`src/rtl/ahb_master_ctrl.sv`:
```
// AHB-Lite master front end: pipelined address/data phases, in-order responses.
// Optional `ALIGN_CHECK_EN: misaligned or oversized commands are answered with an error instead of being issued.
module ahb_master_ctrl #(
   parameter int unsigned ADDR_W    = 32,
   parameter int unsigned DATA_W    = 32,
   parameter logic [3:0]  HPROT_DEF = 4'b0011
) (
   input  logic              clk,
   input  logic              rst_n,
   input  logic              cmd_valid,
   output logic              cmd_ready,
   input  logic              cmd_write,
   input  logic [ADDR_W-1:0] cmd_addr,
   input  logic [2:0]        cmd_size,
   input  logic              cmd_signed,
   input  logic [DATA_W-1:0] cmd_wdata,
   output logic [ADDR_W-1:0] haddr,
   output logic [1:0]        htrans,
   output logic              hwrite,
   output logic [2:0]        hsize,
   output logic [3:0]        hprot,
   output logic              is_signed,
   output logic [DATA_W-1:0] hwdata,
   input  logic              hready,
   input  logic              hresp,
   input  logic [DATA_W-1:0] hrdata,
   output logic              rsp_valid,
   output logic [DATA_W-1:0] rsp_rdata,
   output logic              rsp_err
);

   typedef enum logic {S_RUN, S_ERR} state_e;

   state_e              state_q;
   logic                ap_valid_q, ap_bad_q;
   logic [DATA_W-1:0]   ap_wdata_q;
   logic [ADDR_W-1:0]   haddr_q;
   logic                hwrite_q, is_signed_q;
   logic [2:0]          hsize_q;
   logic [3:0]          hprot_q;
   logic                dp_valid_q, dp_bad_q, dp_write_q;
   logic [DATA_W-1:0]   hwdata_q;
   logic                canc_q, pend_q;
   logic                rsp_valid_q, rsp_err_q;
   logic [DATA_W-1:0]   rsp_rdata_q;
   logic                accept, misalign;

`ifdef ALIGN_CHECK_EN
   assign misalign = (cmd_size > 3'd2) ||
                     ((cmd_size == 3'd1) && cmd_addr[0]) ||
                     ((cmd_size == 3'd2) && (cmd_addr[1:0] != 2'b00));
`else
   assign misalign = 1'b0;
`endif

   assign cmd_ready = (state_q == S_RUN) && (!ap_valid_q || hready);
   assign accept    = cmd_valid && cmd_ready;

   // Rejected entries ride the pipeline as phantoms so their error response stays in order.
   assign htrans    = {ap_valid_q && !ap_bad_q, 1'b0};
   assign haddr     = haddr_q;
   assign hwrite    = hwrite_q;
   assign hsize     = hsize_q;
   assign hprot     = hprot_q;
   assign is_signed = is_signed_q;
   assign hwdata    = hwdata_q;
   assign rsp_valid = rsp_valid_q;
   assign rsp_err   = rsp_err_q;
   assign rsp_rdata = rsp_rdata_q;

   always_ff @(posedge clk or negedge rst_n) begin
      if (!rst_n) begin
         state_q     <= S_RUN;
         ap_valid_q  <= 1'b0;
         ap_bad_q    <= 1'b0;
         ap_wdata_q  <= '0;
         haddr_q     <= '0;
         hwrite_q    <= 1'b0;
         hsize_q     <= '0;
         hprot_q     <= '0;
         is_signed_q <= 1'b0;
         dp_valid_q  <= 1'b0;
         dp_bad_q    <= 1'b0;
         dp_write_q  <= 1'b0;
         hwdata_q    <= '0;
         canc_q      <= 1'b0;
         pend_q      <= 1'b0;
         rsp_valid_q <= 1'b0;
         rsp_err_q   <= 1'b0;
         rsp_rdata_q <= '0;
      end else begin
         rsp_valid_q <= 1'b0;
         case (state_q)
            S_RUN: begin
               if (pend_q) begin
                  rsp_valid_q <= 1'b1;
                  rsp_err_q   <= 1'b1;
                  rsp_rdata_q <= '0;
                  pend_q      <= 1'b0;
               end
               if (dp_valid_q && !dp_bad_q && hresp && !hready) begin
                  // A command taken on this edge is cancelled along with any held AP entry.
                  state_q    <= S_ERR;
                  ap_valid_q <= 1'b0;
                  canc_q     <= ap_valid_q || accept;
               end else begin
                  if (hready) begin
                     if (dp_valid_q) begin
                        rsp_valid_q <= 1'b1;
                        rsp_err_q   <= dp_bad_q || hresp;
                        rsp_rdata_q <= (dp_write_q || dp_bad_q) ? '0 : hrdata;
                     end
                     dp_valid_q <= ap_valid_q;
                     dp_bad_q   <= ap_bad_q;
                     dp_write_q <= hwrite_q;
                     if (ap_valid_q && !ap_bad_q && hwrite_q)
                        hwdata_q <= ap_wdata_q;
                     ap_valid_q <= 1'b0;
                  end
                  if (accept) begin
                     ap_valid_q <= 1'b1;
                     ap_bad_q   <= misalign;
                     ap_wdata_q <= cmd_wdata;
                     if (!misalign) begin
                        haddr_q     <= cmd_addr;
                        hwrite_q    <= cmd_write;
                        hsize_q     <= cmd_size;
                        is_signed_q <= cmd_signed;
                        hprot_q     <= HPROT_DEF;
                     end
                  end
               end
            end
            S_ERR: begin
               if (hready) begin
                  state_q     <= S_RUN;
                  rsp_valid_q <= 1'b1;
                  rsp_err_q   <= 1'b1;
                  rsp_rdata_q <= dp_write_q ? '0 : hrdata;
                  dp_valid_q  <= 1'b0;
                  pend_q      <= canc_q;
                  canc_q      <= 1'b0;
               end
            end
            default: state_q <= S_RUN;
         endcase
      end
   end

endmodule
```
`config.mk`:
```
export PLATFORM = ihp-sg13g2
export DESIGN_NAME = ahb_master_ctrl
export DESIGN_NICKNAME = d
export VERILOG_FILES = /design/src/rtl/ahb_master_ctrl.sv
export SDC_FILE = /design/constraint.sdc
export NUM_CORES = 1
export LEC_CHECK = 0
export BUFFER_PORTS_ARGS = -buffer_cell sg13g2_buf_2
export CAP_MARGIN = 20
export CORE_UTILIZATION = 55
export CTS_CLUSTER_DIAMETER = 60
export DETAILED_ROUTE_END_ITERATION = 10
export PLACE_DENSITY = 0.88
export SLEW_MARGIN = 20
export SYNTH_ARGS = -nofsm -noshare
export SYNTH_HDL_FRONTEND = slang
export SYNTH_SLANG_ARGS = --single-unit
export TNS_END_PERCENT = 1
```
`constraint.sdc`:
```
create_clock -name clk -period 2.6 [get_ports clk]
set_clock_uncertainty 0.1 [all_clocks]
set_input_delay 0.13 -clock clk [delete_from_list [all_inputs] [get_ports clk]]
set_output_delay 0.13 -clock clk [all_outputs]
set_load 0.01 [all_outputs]
```
==> Word level (Yosys, flattened, before mapping) <==
Cells that the tools add are included.
W data, S select, Z words.
{ "classes": {"reduce_logical": 16, "eq_ne": 4, "bitwise_logic": 2, "n_mux": 32} }
{ "op_table": {"columns": ["cell", "count"], "rows": [
  ["$mux W32", 6],
  ["$pmux W32 S2", 1],
  ["$mux W1", 19],
  ["$pmux W1 S2", 6],
  ["$reduce_and A3 Y1", 3],
  ["$ne A2 B2 Y1 const B", 3],
  ["$logic_and A1 B1 Y1", 5],
  ["$reduce_and A2 Y1", 2],
  ["$reduce_and A4 Y1", 1],
  ["$reduce_bool A3 Y1", 1],
  ["$logic_not A1 Y1", 2],
  ["$logic_or A1 B1 Y1", 2],
  ["$ne A2 B1 Y1 const B", 1],
  ["$not A1 Y1", 2]
]} }
{ "word_totals": {"out_inout_bits": 110, "inputBits": 106, "wordCells": 70, "reg_bits": 142} }

==> Longest topological paths before layout <==
Gate-level depths: netlist (run 1).
{ "depth": {"ltp_word": 7, "mapped_depth": 6} }

==> Worst setup path after synthesis (run 1) <==
OpenSTA, ideal clock, no wires.
{ "synth_path": {"path_kind": "register -> register", "startpoint": "reg ap_valid_q", "endpoint": "reg hwdata_q[10], in the netlist hwdata[10]", "period_less_slack_ns": 1.025, "path_stages_with_launch": 6, "slack_ns": 1.575, "arrival_time_ns": 0.803, "path_cell_list": "dfrbpq_1 nor2b_1 and3_1 buf_2 buf_8 mux2_1"} }
{ "synth_between": {"elab_chain_cells": 2} }
{ "synth_rtl": {"columns": ["element", "line_no", "source"], "rows": [
  ["from (decl)", "35", "logic ap_valid_q, ap_bad_q;"],
  ["from (signal assigned)", "74", "ap_valid_q <= 1'b0;"],
  ["from (signal assigned)", "104", "ap_valid_q <= 1'b0;"],
  ["from (signal assigned)", "118", "ap_valid_q <= 1'b0;"],
  ["$logic_and A1 B1 Y1", "116", "if (ap_valid_q && !ap_bad_q && hwrite_q)"],
  ["$reduce_and A4 Y1 (no source line)", null, null],
  ["to (signal assigned)", "117", "hwdata_q <= ap_wdata_q;"],
  ["to (decl)", "42", "logic [DATA_W-1:0] hwdata_q;"]
]} }
Every way passes these cells.
A chain may end at the register's enable or synchronous reset.

==> Worst setup path after layout (run 1) <==
{ "layout_path": {"startpoint": "reg state_q", "endpoint": "reg ap_wdata_q[8]"} }
{ "layout_between": {"elab_chain_cells": 4} }
{ "layout_rtl": {"columns": ["element", "line_no", "source"], "rows": [
  ["from (decl)", "34", "state_e state_q;"],
  ["from (signal assigned)", "73", "state_q <= S_RUN;"],
  ["from (signal assigned)", "103", "state_q <= S_ERR;"],
  ["from (signal assigned)", "136", "state_q <= S_RUN;"],
  ["$not A1 Y1 (no source line) (*)", null, null],
  ["$logic_and A1 B1 Y1", "56", "assign cmd_ready = (state_q == S_RUN) && (!ap_valid_q || hready);"],
  ["$logic_and A1 B1 Y1", "57", "assign accept = cmd_valid && cmd_ready;"],
  ["$reduce_and A3 Y1 (no source line) (*)", null, null],
  ["to (signal assigned)", "123", "ap_wdata_q <= cmd_wdata;"],
  ["to (decl)", "36", "logic [DATA_W-1:0] ap_wdata_q;"]
]} }
Mark *: on every way between the ends. The rest lies on a longest branch, timed or not.

==> results of run 1 <==
==> power by group through the flow <==
stage	Combinational (W)	Clock (W)	Sequential (W)
6_report	0.00179	0.00158	0.00445
5_1_grt	0.00191	0.00169	0.00452
2_1_floorplan	0.000807	0	0.00451
4_1_cts	0.00175	0.00156	0.00444
3_5_place_dp	0.00163	0	0.00447
3_3_place_gp	0.00158	0	0.00444
==> worst max-delay path, stage by stage, from the launching register on <==
cell and delay [ns]:
dfrbpq_1 0.24, nor2b_1 0.14, nand3_1 0.44, buf_1 0.24, buf_1 0.21, mux2_2 0.19
==> worst min-delay path by stage <==
stage                                  start                        to  depth (start not counted)
global placement    rsp_rdata[6]$_DFFE_PN0P_  rsp_rdata[6]$_DFFE_PN0P_                          1
finish                           cmd_addr[2]      haddr[2]$_DFFE_PN0P_                          3
global route                     cmd_addr[2]      haddr[2]$_DFFE_PN0P_                          3
floorplan                              rst_n    ap_valid_q$_DFFE_PN0P_                          0
detailed placement  rsp_rdata[5]$_DFFE_PN0P_  rsp_rdata[5]$_DFFE_PN0P_                          1
CTS                              cmd_addr[4]      haddr[4]$_DFFE_PN0P_                          3
==> logic make-up after synthesis <==
logic type             synth area share, %
AO/OA/AOI/OAI                         4.46
buffers and inverters                 6.27
flip-flops                            65.7
multiplexers                          18.7
other                               0.0686
AND/OR/NAND/NOR                       4.78
==> timing repair <==
| item | 4_1_cts | 5_1_grt |
|---|---|---|
| setup buffers | 0 | 0 |
| resized for setup | 0 | 0 |
| endpoints found under the hold margin | 108 | 0 |
| hold buffers | 107 | 0 |
==> through the flow <==
stage / hold slack, ns / area, um^2 / std cells / setup slack, ns / util (%)
floorplan: 0.127 / 10600 / 408 / 1.57 / -
global placement: 0.197 / 12400 / 644 / 1.01 / 66.1
detailed placement: 0.201 / 12400 / 644 / 0.966 / 66.1
CTS: 0.139 / 15100 / 814 / 0.973 / 80.4
global route: 0.125 / 15100 / 814 / 0.823 / 80.4
finish: 0.150 / 15100 / 814 / 0.934 / 80.4
==> cell usage in the layout (no fill, tap or decap) <==
| cell | instances |
|---|---|
| dlygate4sd3_1 | 107 |
| nor2b_1 | 2 |
| and3_1 | 1 |
| mux2_1 | 42 |
| nand2_1 | 4 |
| buf_8 | 16 |
| nand4_1 | 1 |
| a21o_1 | 32 |
| and2_1 | 2 |
| nand3b_1 | 1 |
| or2_1 | 1 |
| buf_2 | 212 |
| nand3_1 | 4 |
| or3_1 | 1 |
| a22oi_1 | 1 |
| inv_1 | 49 |
| buf_1 | 54 |
| buf_4 | 33 |
| nor3_1 | 32 |
| a21oi_1 | 3 |
| nor2_1 | 4 |
| o21ai_1 | 3 |
| nand2b_1 | 3 |
| dfrbpq_1 | 142 |
| tielo | 3 |
| mux2_2 | 61 |
==> flip-flops by register name (all words and copies together) (netlist names), 3 cells and up <==
register	flops
hwdata	32
ap_wdata_q	32
hsize	3
haddr	32
rsp_rdata	32
==> final cells by class <==
cell class                 instances  area (um^2)  share of cell area [%]
tie                                3         21.8                   0.144
clock buffer                      49          856                    5.66
timing repair buffer             373         4060                    26.9
multi-input combinational        198         2960                    19.6
inverter                          35          191                    1.26
sequential                       142         6960                    46.0
clock inverter                    14         76.2                   0.504
==> routing by layer <==
metal / vias up / wire [um] / track usage, % / part of all wire (%)
Metal1: 2300 / - / - / -
Metal2: 2278 / 15900 / 34.3 / 60
Metal3: 160 / 9180 / 13.9 / 35
Metal4: 2 / 1210 / 0.672 / 4.6
Metal5: - / 5 / 0 / 0.019
==> flow_summary.json, run 1 <==
{
  "period_minus_slack_ns": 1.67,
  "wl_per_cell_um": 32.3,
  "cts_root_buffer": "buf_4",
  "io_pins": 216,
  "tritoncts": "built",
  "ys_types": 25,
  "grt_pass1_vias": 4950,
  "netlist.area_leader.share_pct": 65.7,
  "drive_above_1_share_pct": 39.6,
  "cp-start-kind": "flop",
  "p_seq_share_pct": 56.9,
  "r2r-start": "state_q$_DFF_PN0_",
  "grt_use_total_pct": 11.5,
  "synth_most_common_cell": "dfrbpq_1",
  "numCtsBuffers": 49,
  "setup.worst_path.end": "ap_wdata_q[8]$_DFFE_PN0P_",
  "fp.dieW_um": 174,
  "fin_total_pwr_w": 0.00783,
  "swShare_pct": 22.4,
  "die_h_um": 174,
  "drtAntennaViolNets": 0,
  "slew_headroom_pct": 80.9,
  "rows": 36,
  "hold_viol": 0,
  "startpoint": "state_q$_DFF_PN0_",
  "setup_violations": 0,
  "rsz0062_at_grt": "false",
  "fin_setup_tns_ns": 0,
  "antenna_cells": 0,
  "coreArea_um2": 18800,
  "violations": "max-fanout violations",
  "final.fill_count": 576,
  "power_frac_comb_pct": 22.9,
  "drc": 0,
  "first_pass_iters": 4,
  "critPathCaptureType": "flop",
  "dieArea_um2": 30200,
  "ir_worst_vdd_uv": 5950,
  "slew_viol_final": 0,
  "taps": 0,
  "p_int_w": 0.00608,
  "vias_per_cell": 5.82,
  "switching_power_w": 0.00175,
  "worstReg2RegEnd": "ap_wdata_q[8]$_DFFE_PN0P_",
  "clock.fmax_ghz": 0.600,
  "ys_seq_elements": 142,
  "drt_iter0_drc": 302,
  "regToRegSetupSlack_ns": 0.93,
  "yosysWarnings": 1,
  "clkLatencyLatePin_ns": 0.44,
  "ys.flop_type": "dfrbpq_1",
  "synth_top_cell_by_area": "dfrbpq_1",
  "clockPowerShare_pct": 20.2,
  "clk_path_buf_depth": 3,
  "hold_class": "in2reg",
  "synthCells": 406,
  "routed_wl_um": 26300,
  "max_cap_viol_count": 0,
  "drv_fanout": 1,
  "place_congestion": 0.555,
  "yosysSeqAreaShare_pct": 65.7,
  "clk_pin_slew_ns": 0.04,
  "path_max_fanout": 8,
  "crit_type": "reg2reg",
  "antenna_found_initial": 0,
  "cts.htree.levels": 5,
  "cp.required_ns": 2.82,
  "finalNetCount": 908,
  "reg2reg_depth": 5,
  "grt_pass1_wl_um": 39000,
  "dpl.hpwl_um": 16800,
  "outcome": "finished, violations left",
  "initial_core_util_pct": 56.3,
  "syn_area_um2": 10600,
  "overflow": 0,
  "vias": 4740,
  "io_buffers": 212,
  "worst_slew_pin_slew_ns": 0.479,
  "synth_common_cells": "dfrbpq_1, mux2_2, mux2_1, inv_1",
  "grt_start_max_net_pins": 17,
  "syn_to_final_growth_pct": 42.9,
  "clock_sink_count": 142,
  "leakagePower_nw": 398,
  "postSynthAreaPerCell_um2": 26.1,
  "netlist_top_cells_area": "dfrbpq_1, mux2_2, mux2_1, a21o_1, buf_8",
  "pwr_density_cell_nw_per_um2": 518,
  "worstPathArrival_ns": 1.88,
  "timing.final.crit_share_pct": 64.1
}
No activity file was read; power rests on OpenSTA's default activity.
==> run 2: changes to the inputs <==
--- a/config.mk
+++ b/config.mk
@@ -7,10 +7,10 @@
 export LEC_CHECK = 0
 export BUFFER_PORTS_ARGS = -buffer_cell sg13g2_buf_2
 export CAP_MARGIN = 20
-export CORE_UTILIZATION = 55
+export CORE_UTILIZATION = 51
 export CTS_CLUSTER_DIAMETER = 60
 export DETAILED_ROUTE_END_ITERATION = 10
-export PLACE_DENSITY = 0.88
+export PLACE_DENSITY = 0.82
 export SLEW_MARGIN = 20
 export SYNTH_ARGS = -nofsm -noshare
 export SYNTH_HDL_FRONTEND = slang
==> constraint.sdc (replaced) <==
create_clock -name clk -period 1.6 [get_ports clk]
set_clock_uncertainty 0.1 [all_clocks]
set_input_delay 0.08 -clock clk [delete_from_list [all_inputs] [get_ports clk]]
set_output_delay 0.08 -clock clk [all_outputs]
set_load 0.01 [all_outputs]
==> run 2 against run 1 <==
  * The run still ends with max-fanout violations unresolved
  * Power increased by 83%
  * First-iteration DRC count is 37% lower
  * Clock power grew to 2.7 times the previous value
  * Core utilization down 1.7 points
  * Sequential power is 62% higher
  * Sequential cell count stayed put
  * Cell count up 0.61%
  * Count of clock-buffer cells in the layout stayed put
  * Worst hold slack worse by 0.13 ns
  * Critical endpoint unchanged
  * Largest power group unchanged
==> flow_summary.json, run 2 (synthesis results as in run 1) <==
{
  "outcome": "finished, violations left",
  "violations": "max-fanout violations",
  "drc": 0,
  "cts_resized": 0,
  "swShare_pct": 20.7,
  "cts.htree.levels": 5,
  "coreArea_um2": 20100,
  "vias_per_cell": 5.59,
  "finalNetCount": 913,
  "grt_use_total_pct": 10.2,
  "timing.final.crit_share_pct": 92.7,
  "io_pins": 216,
  "initial_core_util_pct": 52.7,
  "leakagePower_nw": 452,
  "wl_metal2_um": 15000,
  "setup_violations": 0,
  "crit_type": "reg2reg",
  "vias": 4581,
  "grt_pass1_wl_um": 36600,
  "tritoncts": "built",
  "slew_viol_final": 0,
  "clkLatencyLatePin_ns": 0.36,
  "fin_total_pwr_w": 0.0143,
  "worstReg2RegEnd": "ap_wdata_q[8]$_DFFE_PN0P_",
  "rsz0062_at_grt": "false",
  "grt_pass1_vias": 4911,
  "regToRegSetupSlack_ns": 0.12,
  "drv_fanout": 1,
  "switching_power_w": 0.00297,
  "path_max_fanout": 8,
  "wl_metal4_um": 471,
  "layout_common_cells": "buf_2, dfrbpq_1, dlygate4sd3_1",
  "clock_sink_count": 142,
  "metal3WireLength_um": 9050,
  "rows": 37,
  "grt_start_max_net_pins": 17,
  "drt_iter0_drc": 190,
  "slew_headroom_pct": 90.2,
  "cp.required_ns": 1.73,
  "wl_per_cell_um": 30.0,
  "routed_wl_um": 24500,
  "fin_setup_tns_ns": 0,
  "power_frac_comb_pct": 19.9,
  "io_buffers": 212,
  "first_pass_iters": 4,
  "period_minus_slack_ns": 1.48,
  "fp.dieW_um": 179,
  "worst_slew_pin_slew_ns": 0.246,
  "max_cap_viol_count": 0,
  "layout_commonest_cell": "buf_2",
  "overflow": 0,
  "setup.worst_path.end": "ap_wdata_q[8]$_DFFE_PN0P_",
  "pwr_density_cell_nw_per_um2": 907,
  "clk_path_buf_depth": 3,
  "worstPathArrival_ns": 1.62,
  "clk_pin_slew_ns": 0.03,
  "dpl.hpwl_um": 16900,
  "taps": 0,
  "syn_to_final_growth_pct": 49.2,
  "clock.fmax_ghz": 0.674,
  "startpoint": "dp_valid_q$_DFFE_PN0P_",
  "antenna_found_initial": 0,
  "critPathCaptureType": "flop",
  "r2r-start": "dp_valid_q$_DFFE_PN0P_",
  "hold_viol": 0,
  "antenna_cells": 0,
  "p_seq_share_pct": 50.5,
  "ir_worst_vdd_uv": 10400,
  "p_int_w": 0.0114,
  "cp-start-kind": "flop",
  "drive_above_1_share_pct": 39.9,
  "hold_class": "in2async",
  "numCtsBuffers": 49,
  "drtAntennaViolNets": 0,
  "clockPowerShare_pct": 29.6,
  "reg2reg_depth": 5,
  "die_h_um": 179,
  "dieArea_um2": 32100,
  "cts_root_buffer": "buf_8",
  "place_congestion": 0.520
}
==> run 2: cell count changes in the layout (fill, tap and decap cells not counted) <==
| cell | previous run | this run |
|---|---|---|
| buf_16 | 0 | 16 |
| dlygate4sd3_1 | 107 | 104 |
| buf_1 | 54 | 57 |
| buf_8 | 16 | 33 |
| buf_4 | 33 | 1 |
| buf_2 | 212 | 216 |
==> run 2: layout make-up <==
type | instances | area [um^2]
flip-flops and latches | 142 | 6960
fillers | 669 | 4280
clock buffers | 49 | 1500
multi-input cells | 198 | 2960
tie cells | 3 | 21.8
clock inverters | 14 | 76.2
repair buffers | 378 | 4090
inverters | 35 | 191
==> run 2: metrics by stage <==
stage	cell area (um^2)	hold WS [ns]	utilization, %	worst slack (ns)	std cells
after global placement	12500	0.174	62.3	0.185	652
after global routing	15800	0.0206	78.7	0.0488	819
after floorplan	10600	0.0770	-	0.575	408
after detailed placement	12500	0.175	62.3	0.138	652
after CTS	15800	0.00705	78.7	0.141	819
final	15800	0.0154	78.7	0.117	819
==> run 2: metal layers <==
layer   up-vias  track usage (%)  share of wire (%)
Metal1     2317                -                  -
Metal2     2174             28.6                 61
Metal3       90             13.6                 37
Metal4        0            0.183                1.9
Metal5        -                0                  0
==> run 2: how the worst min path moves through the flow <==
stage                start                      to  slack [ns]
2_1_floorplan        rst_n  ap_valid_q$_DFFE_PN0P_        0.08
3_3_place_gp   cmd_addr[4]    haddr[4]$_DFFE_PN0P_        0.17
6_report             rst_n   hwdata[7]$_DFFE_PN0P_        0.02
5_1_grt              rst_n   haddr[30]$_DFFE_PN0P_        0.02
4_1_cts              rst_n   haddr[30]$_DFFE_PN0P_       0.007
3_5_place_dp   cmd_addr[5]    haddr[5]$_DFFE_PN0P_        0.17
==> run 2: what timing repair did <==
item                                   in CTS  in global routing
endpoints found under the hold margin     107                  0
hold buffers                              104                  0
setup buffers                               0                  0
==> run 2: worst max-delay path, stage by stage, from the launching register on <==
cell,delay (ns)
dfrbpq_1,0.24
nand3b_1,0.17
nand3_1,0.13
buf_1,0.23
buf_1,0.26
mux2_2,0.23
==> run 2: power by group through the flow <==
stage          clock [W]  combinational [W]  sequential [W]
6_report         0.00425            0.00285         0.00723
5_1_grt          0.00445            0.00306         0.00735
4_1_cts          0.00427            0.00284         0.00722
3_5_place_dp           0            0.00268         0.00724
3_3_place_gp           0            0.00260         0.00721
2_1_floorplan          0            0.00131         0.00732
==> run 3: changes to the inputs <==
--- a/config.mk
+++ b/config.mk
@@ -7,10 +7,13 @@
 export LEC_CHECK = 0
 export BUFFER_PORTS_ARGS = -buffer_cell sg13g2_buf_2
 export CAP_MARGIN = 20
+export CORE_ASPECT_RATIO = 1.1
+export CORE_MARGIN = 22
 export CORE_UTILIZATION = 51
 export CTS_CLUSTER_DIAMETER = 60
 export DETAILED_ROUTE_END_ITERATION = 10
 export PLACE_DENSITY = 0.82
+export RECOVER_POWER = 50
 export SLEW_MARGIN = 20
 export SYNTH_ARGS = -nofsm -noshare
 export SYNTH_HDL_FRONTEND = slang
==> run 3 against run 2 <==
  * The flow still finishes with violations (max-fanout violations)
  * Clock power about the same
  * Sequential cell count did not move
  * Sequential share of layout area increased by 0.42 points
  * Sequential power barely moved
  * Worst hold slack gained 0.17 ns
  * Non-clock buffer count shrank 3
  * Routed wire length increased by 8.7%
  * Critical endpoint is now haddr[20]$_DFFE_PN0P_
==> flow_summary.json, run 3 (synthesis results as in run 1) <==
{
  "seqCellArea_um2": 6960,
  "drc": 0,
  "layout_setup_ws_ns": 0.0798,
  "hold_depth": 3,
  "drt_iter0_drc": 276,
  "clk_pin_slew_ns": 0.03,
  "clock_sink_count": 142,
  "path_cells": "nand3b_1 -> nand3_1 -> buf_1 -> buf_2 -> buf_1 -> mux2_2",
  "fp.dieW_um": 181,
  "drtAntennaViolNets": 0,
  "setup.worst_path.end": "haddr[20]$_DFFE_PN0P_",
  "drv_fanout": 1,
  "period_minus_slack_ns": 1.52,
  "slew_headroom_pct": 89.2,
  "metal3WireLength_um": 10100,
  "timing.final.crit_share_pct": 95.0,
  "antenna_found_initial": 0,
  "io_pins": 216,
  "syn_to_final_growth_pct": 47.8,
  "initial_core_util_pct": 52.3,
  "io_buffers": 212,
  "cpPeakStageDelay_ns": 0.25,
  "cp.required_ns": 1.74,
  "vias": 4625,
  "slew_viol_final": 0,
  "startpoint": "dp_valid_q$_DFFE_PN0P_",
  "grt_pass1_wl_um": 39800,
  "clkLatencyLatePin_ns": 0.36,
  "critPathCaptureType": "flop",
  "layout_common_cells": "buf_1, dfrbpq_1, buf_2",
  "regToRegSetupSlack_ns": 0.08,
  "worstPathArrival_ns": 1.66,
  "layout_commonest_cell": "buf_1",
  "multi_input_area_um2": 2960,
  "taps": 0,
  "critical-path-top-delay-family": "buffers and inverters",
  "cp-start-kind": "flop",
  "cp_common_cell": "buf_1",
  "wl_per_cell_um": 32.7,
  "drive_above_1_share_pct": 27.6,
  "dpl.hpwl_um": 18000,
  "violations": "max-fanout violations",
  "reg2reg_depth": 6,
  "hold_class": "in2reg",
  "grt_use_total_pct": 10.1,
  "worstReg2RegEnd": "haddr[20]$_DFFE_PN0P_",
  "coreArea_um2": 20200,
  "dieArea_um2": 35400,
  "setup_violations": 0,
  "tritoncts": "built",
  "cts.htree.levels": 5,
  "final.fill_count": 744,
  "finalCoreUtilization_pct": 77.3,
  "grt_pass1_vias": 4918,
  "cts_root_buffer": "buf_8",
  "max_cap_viol_count": 0,
  "rows": 39,
  "dr.max_layer_used": "Metal4",
  "overflow": 0,
  "dpl_worst_slack_ns": 0.125,
  "antenna_cells": 0,
  "wl_metal4_um": 595,
  "path_buf_inv": 3,
  "cts_setup_buffers": 0,
  "finalNetCount": 910,
  "place_congestion": 0.588,
  "cp_slowest_cell": "dfrbpq_1",
  "routed_wl_um": 26700,
  "cp.depth": 6,
  "pwr_density_cell_nw_per_um2": 909,
  "r2r-start": "dp_valid_q$_DFFE_PN0P_",
  "numCtsBuffers": 49,
  "clock.fmax_ghz": 0.658,
  "fin_setup_tns_ns": 0,
  "die_h_um": 195,
  "first_pass_iters": 4,
  "hold_viol": 0,
  "clk_path_buf_depth": 3,
  "leakagePower_nw": 458,
  "worst_slew_pin_slew_ns": 0.270,
  "wl_metal2_um": 16000,
  "grt_start_max_net_pins": 17,
  "vias_per_cell": 5.67,
  "ir_worst_vdd_uv": 8720,
  "outcome": "finished, violations left",
  "path_max_fanout": 8,
  "rsz0062_at_grt": "true",
  "crit_type": "reg2reg"
}
-- run 3: changes by cell type in the layout (fill, tap and decap cells not counted), sizes merged --
cell | before | now
buf | 323 | 318
dlygate4sd3 | 104 | 106
-- run 3: worst register-to-register path, delay by kind of cell, from the launching register on --
| kind | cells | stage delay (ns) |
|---|---|---|
| buffers and inverters | 3 | 0.51 |
| flip-flops | 1 | 0.25 |
| multiplexers | 1 | 0.24 |
| AND/OR/NAND/NOR | 2 | 0.31 |
-- run 3: per-layer routing --
| layer | GRT usage [%] | up-vias |
|---|---|---|
| Metal1 | - | 2306 |
| Metal2 | 28.5 | 2216 |
| Metal3 | 13.6 | 103 |
| Metal4 | 0.0378 | 0 |
| Metal5 | 0 | - |
-- run 3: through the flow --
stage	total power [W]	cells	hold WS (ns)	area [um^2]
final	0.0142	816	0.187	15600
after global routing	0.0147	816	0.169	15600
after CTS	0.0144	816	0.156	15800
after detailed placement	0.00999	647	0.174	12500
after global placement	0.00985	647	0.173	12500
after floorplan	0.00863	408	0.0770	10600
-- run 3: worst min-delay path by stage --
| stage | startpoint | slack, ns | to |
|---|---|---|---|
| 6_report | cmd_addr[1] | 0.19 | haddr[1]$_DFFE_PN0P_ |
| 5_1_grt | cmd_addr[29] | 0.17 | haddr[29]$_DFFE_PN0P_ |
| 4_1_cts | cmd_addr[4] | 0.16 | haddr[4]$_DFFE_PN0P_ |
| 3_5_place_dp | cmd_addr[4] | 0.17 | haddr[4]$_DFFE_PN0P_ |
| 3_3_place_gp | cmd_addr[0] | 0.17 | haddr[0]$_DFFE_PN0P_ |
| 2_1_floorplan | rst_n | 0.08 | ap_valid_q$_DFFE_PN0P_ |
-- run 3: what timing repair did --
action / CTS / global route
endpoints found under the hold margin: 107 / 0
hold buffers: 106 / 0
setup endpoints to repair: 0 / 2
resized for setup: 0 / 2
-- run 3: layout make-up --
class	count	share of cell area (%)
flip-flops and latches	142	44.5
repair buffers	375	25.2
tie cells	3	0.139
clock buffers	49	9.62
multi-input cells	198	18.9
inverters	35	1.22
clock inverters	14	0.487
-- run 3: where the power goes --
group | total (W) | internal, W | switching, W
Sequential | 0.00723 | 0.00670 | 0.000531
Combinational | 0.00271 | 0.00149 | 0.00122
Clock | 0.00427 | 0.00299 | 0.00129
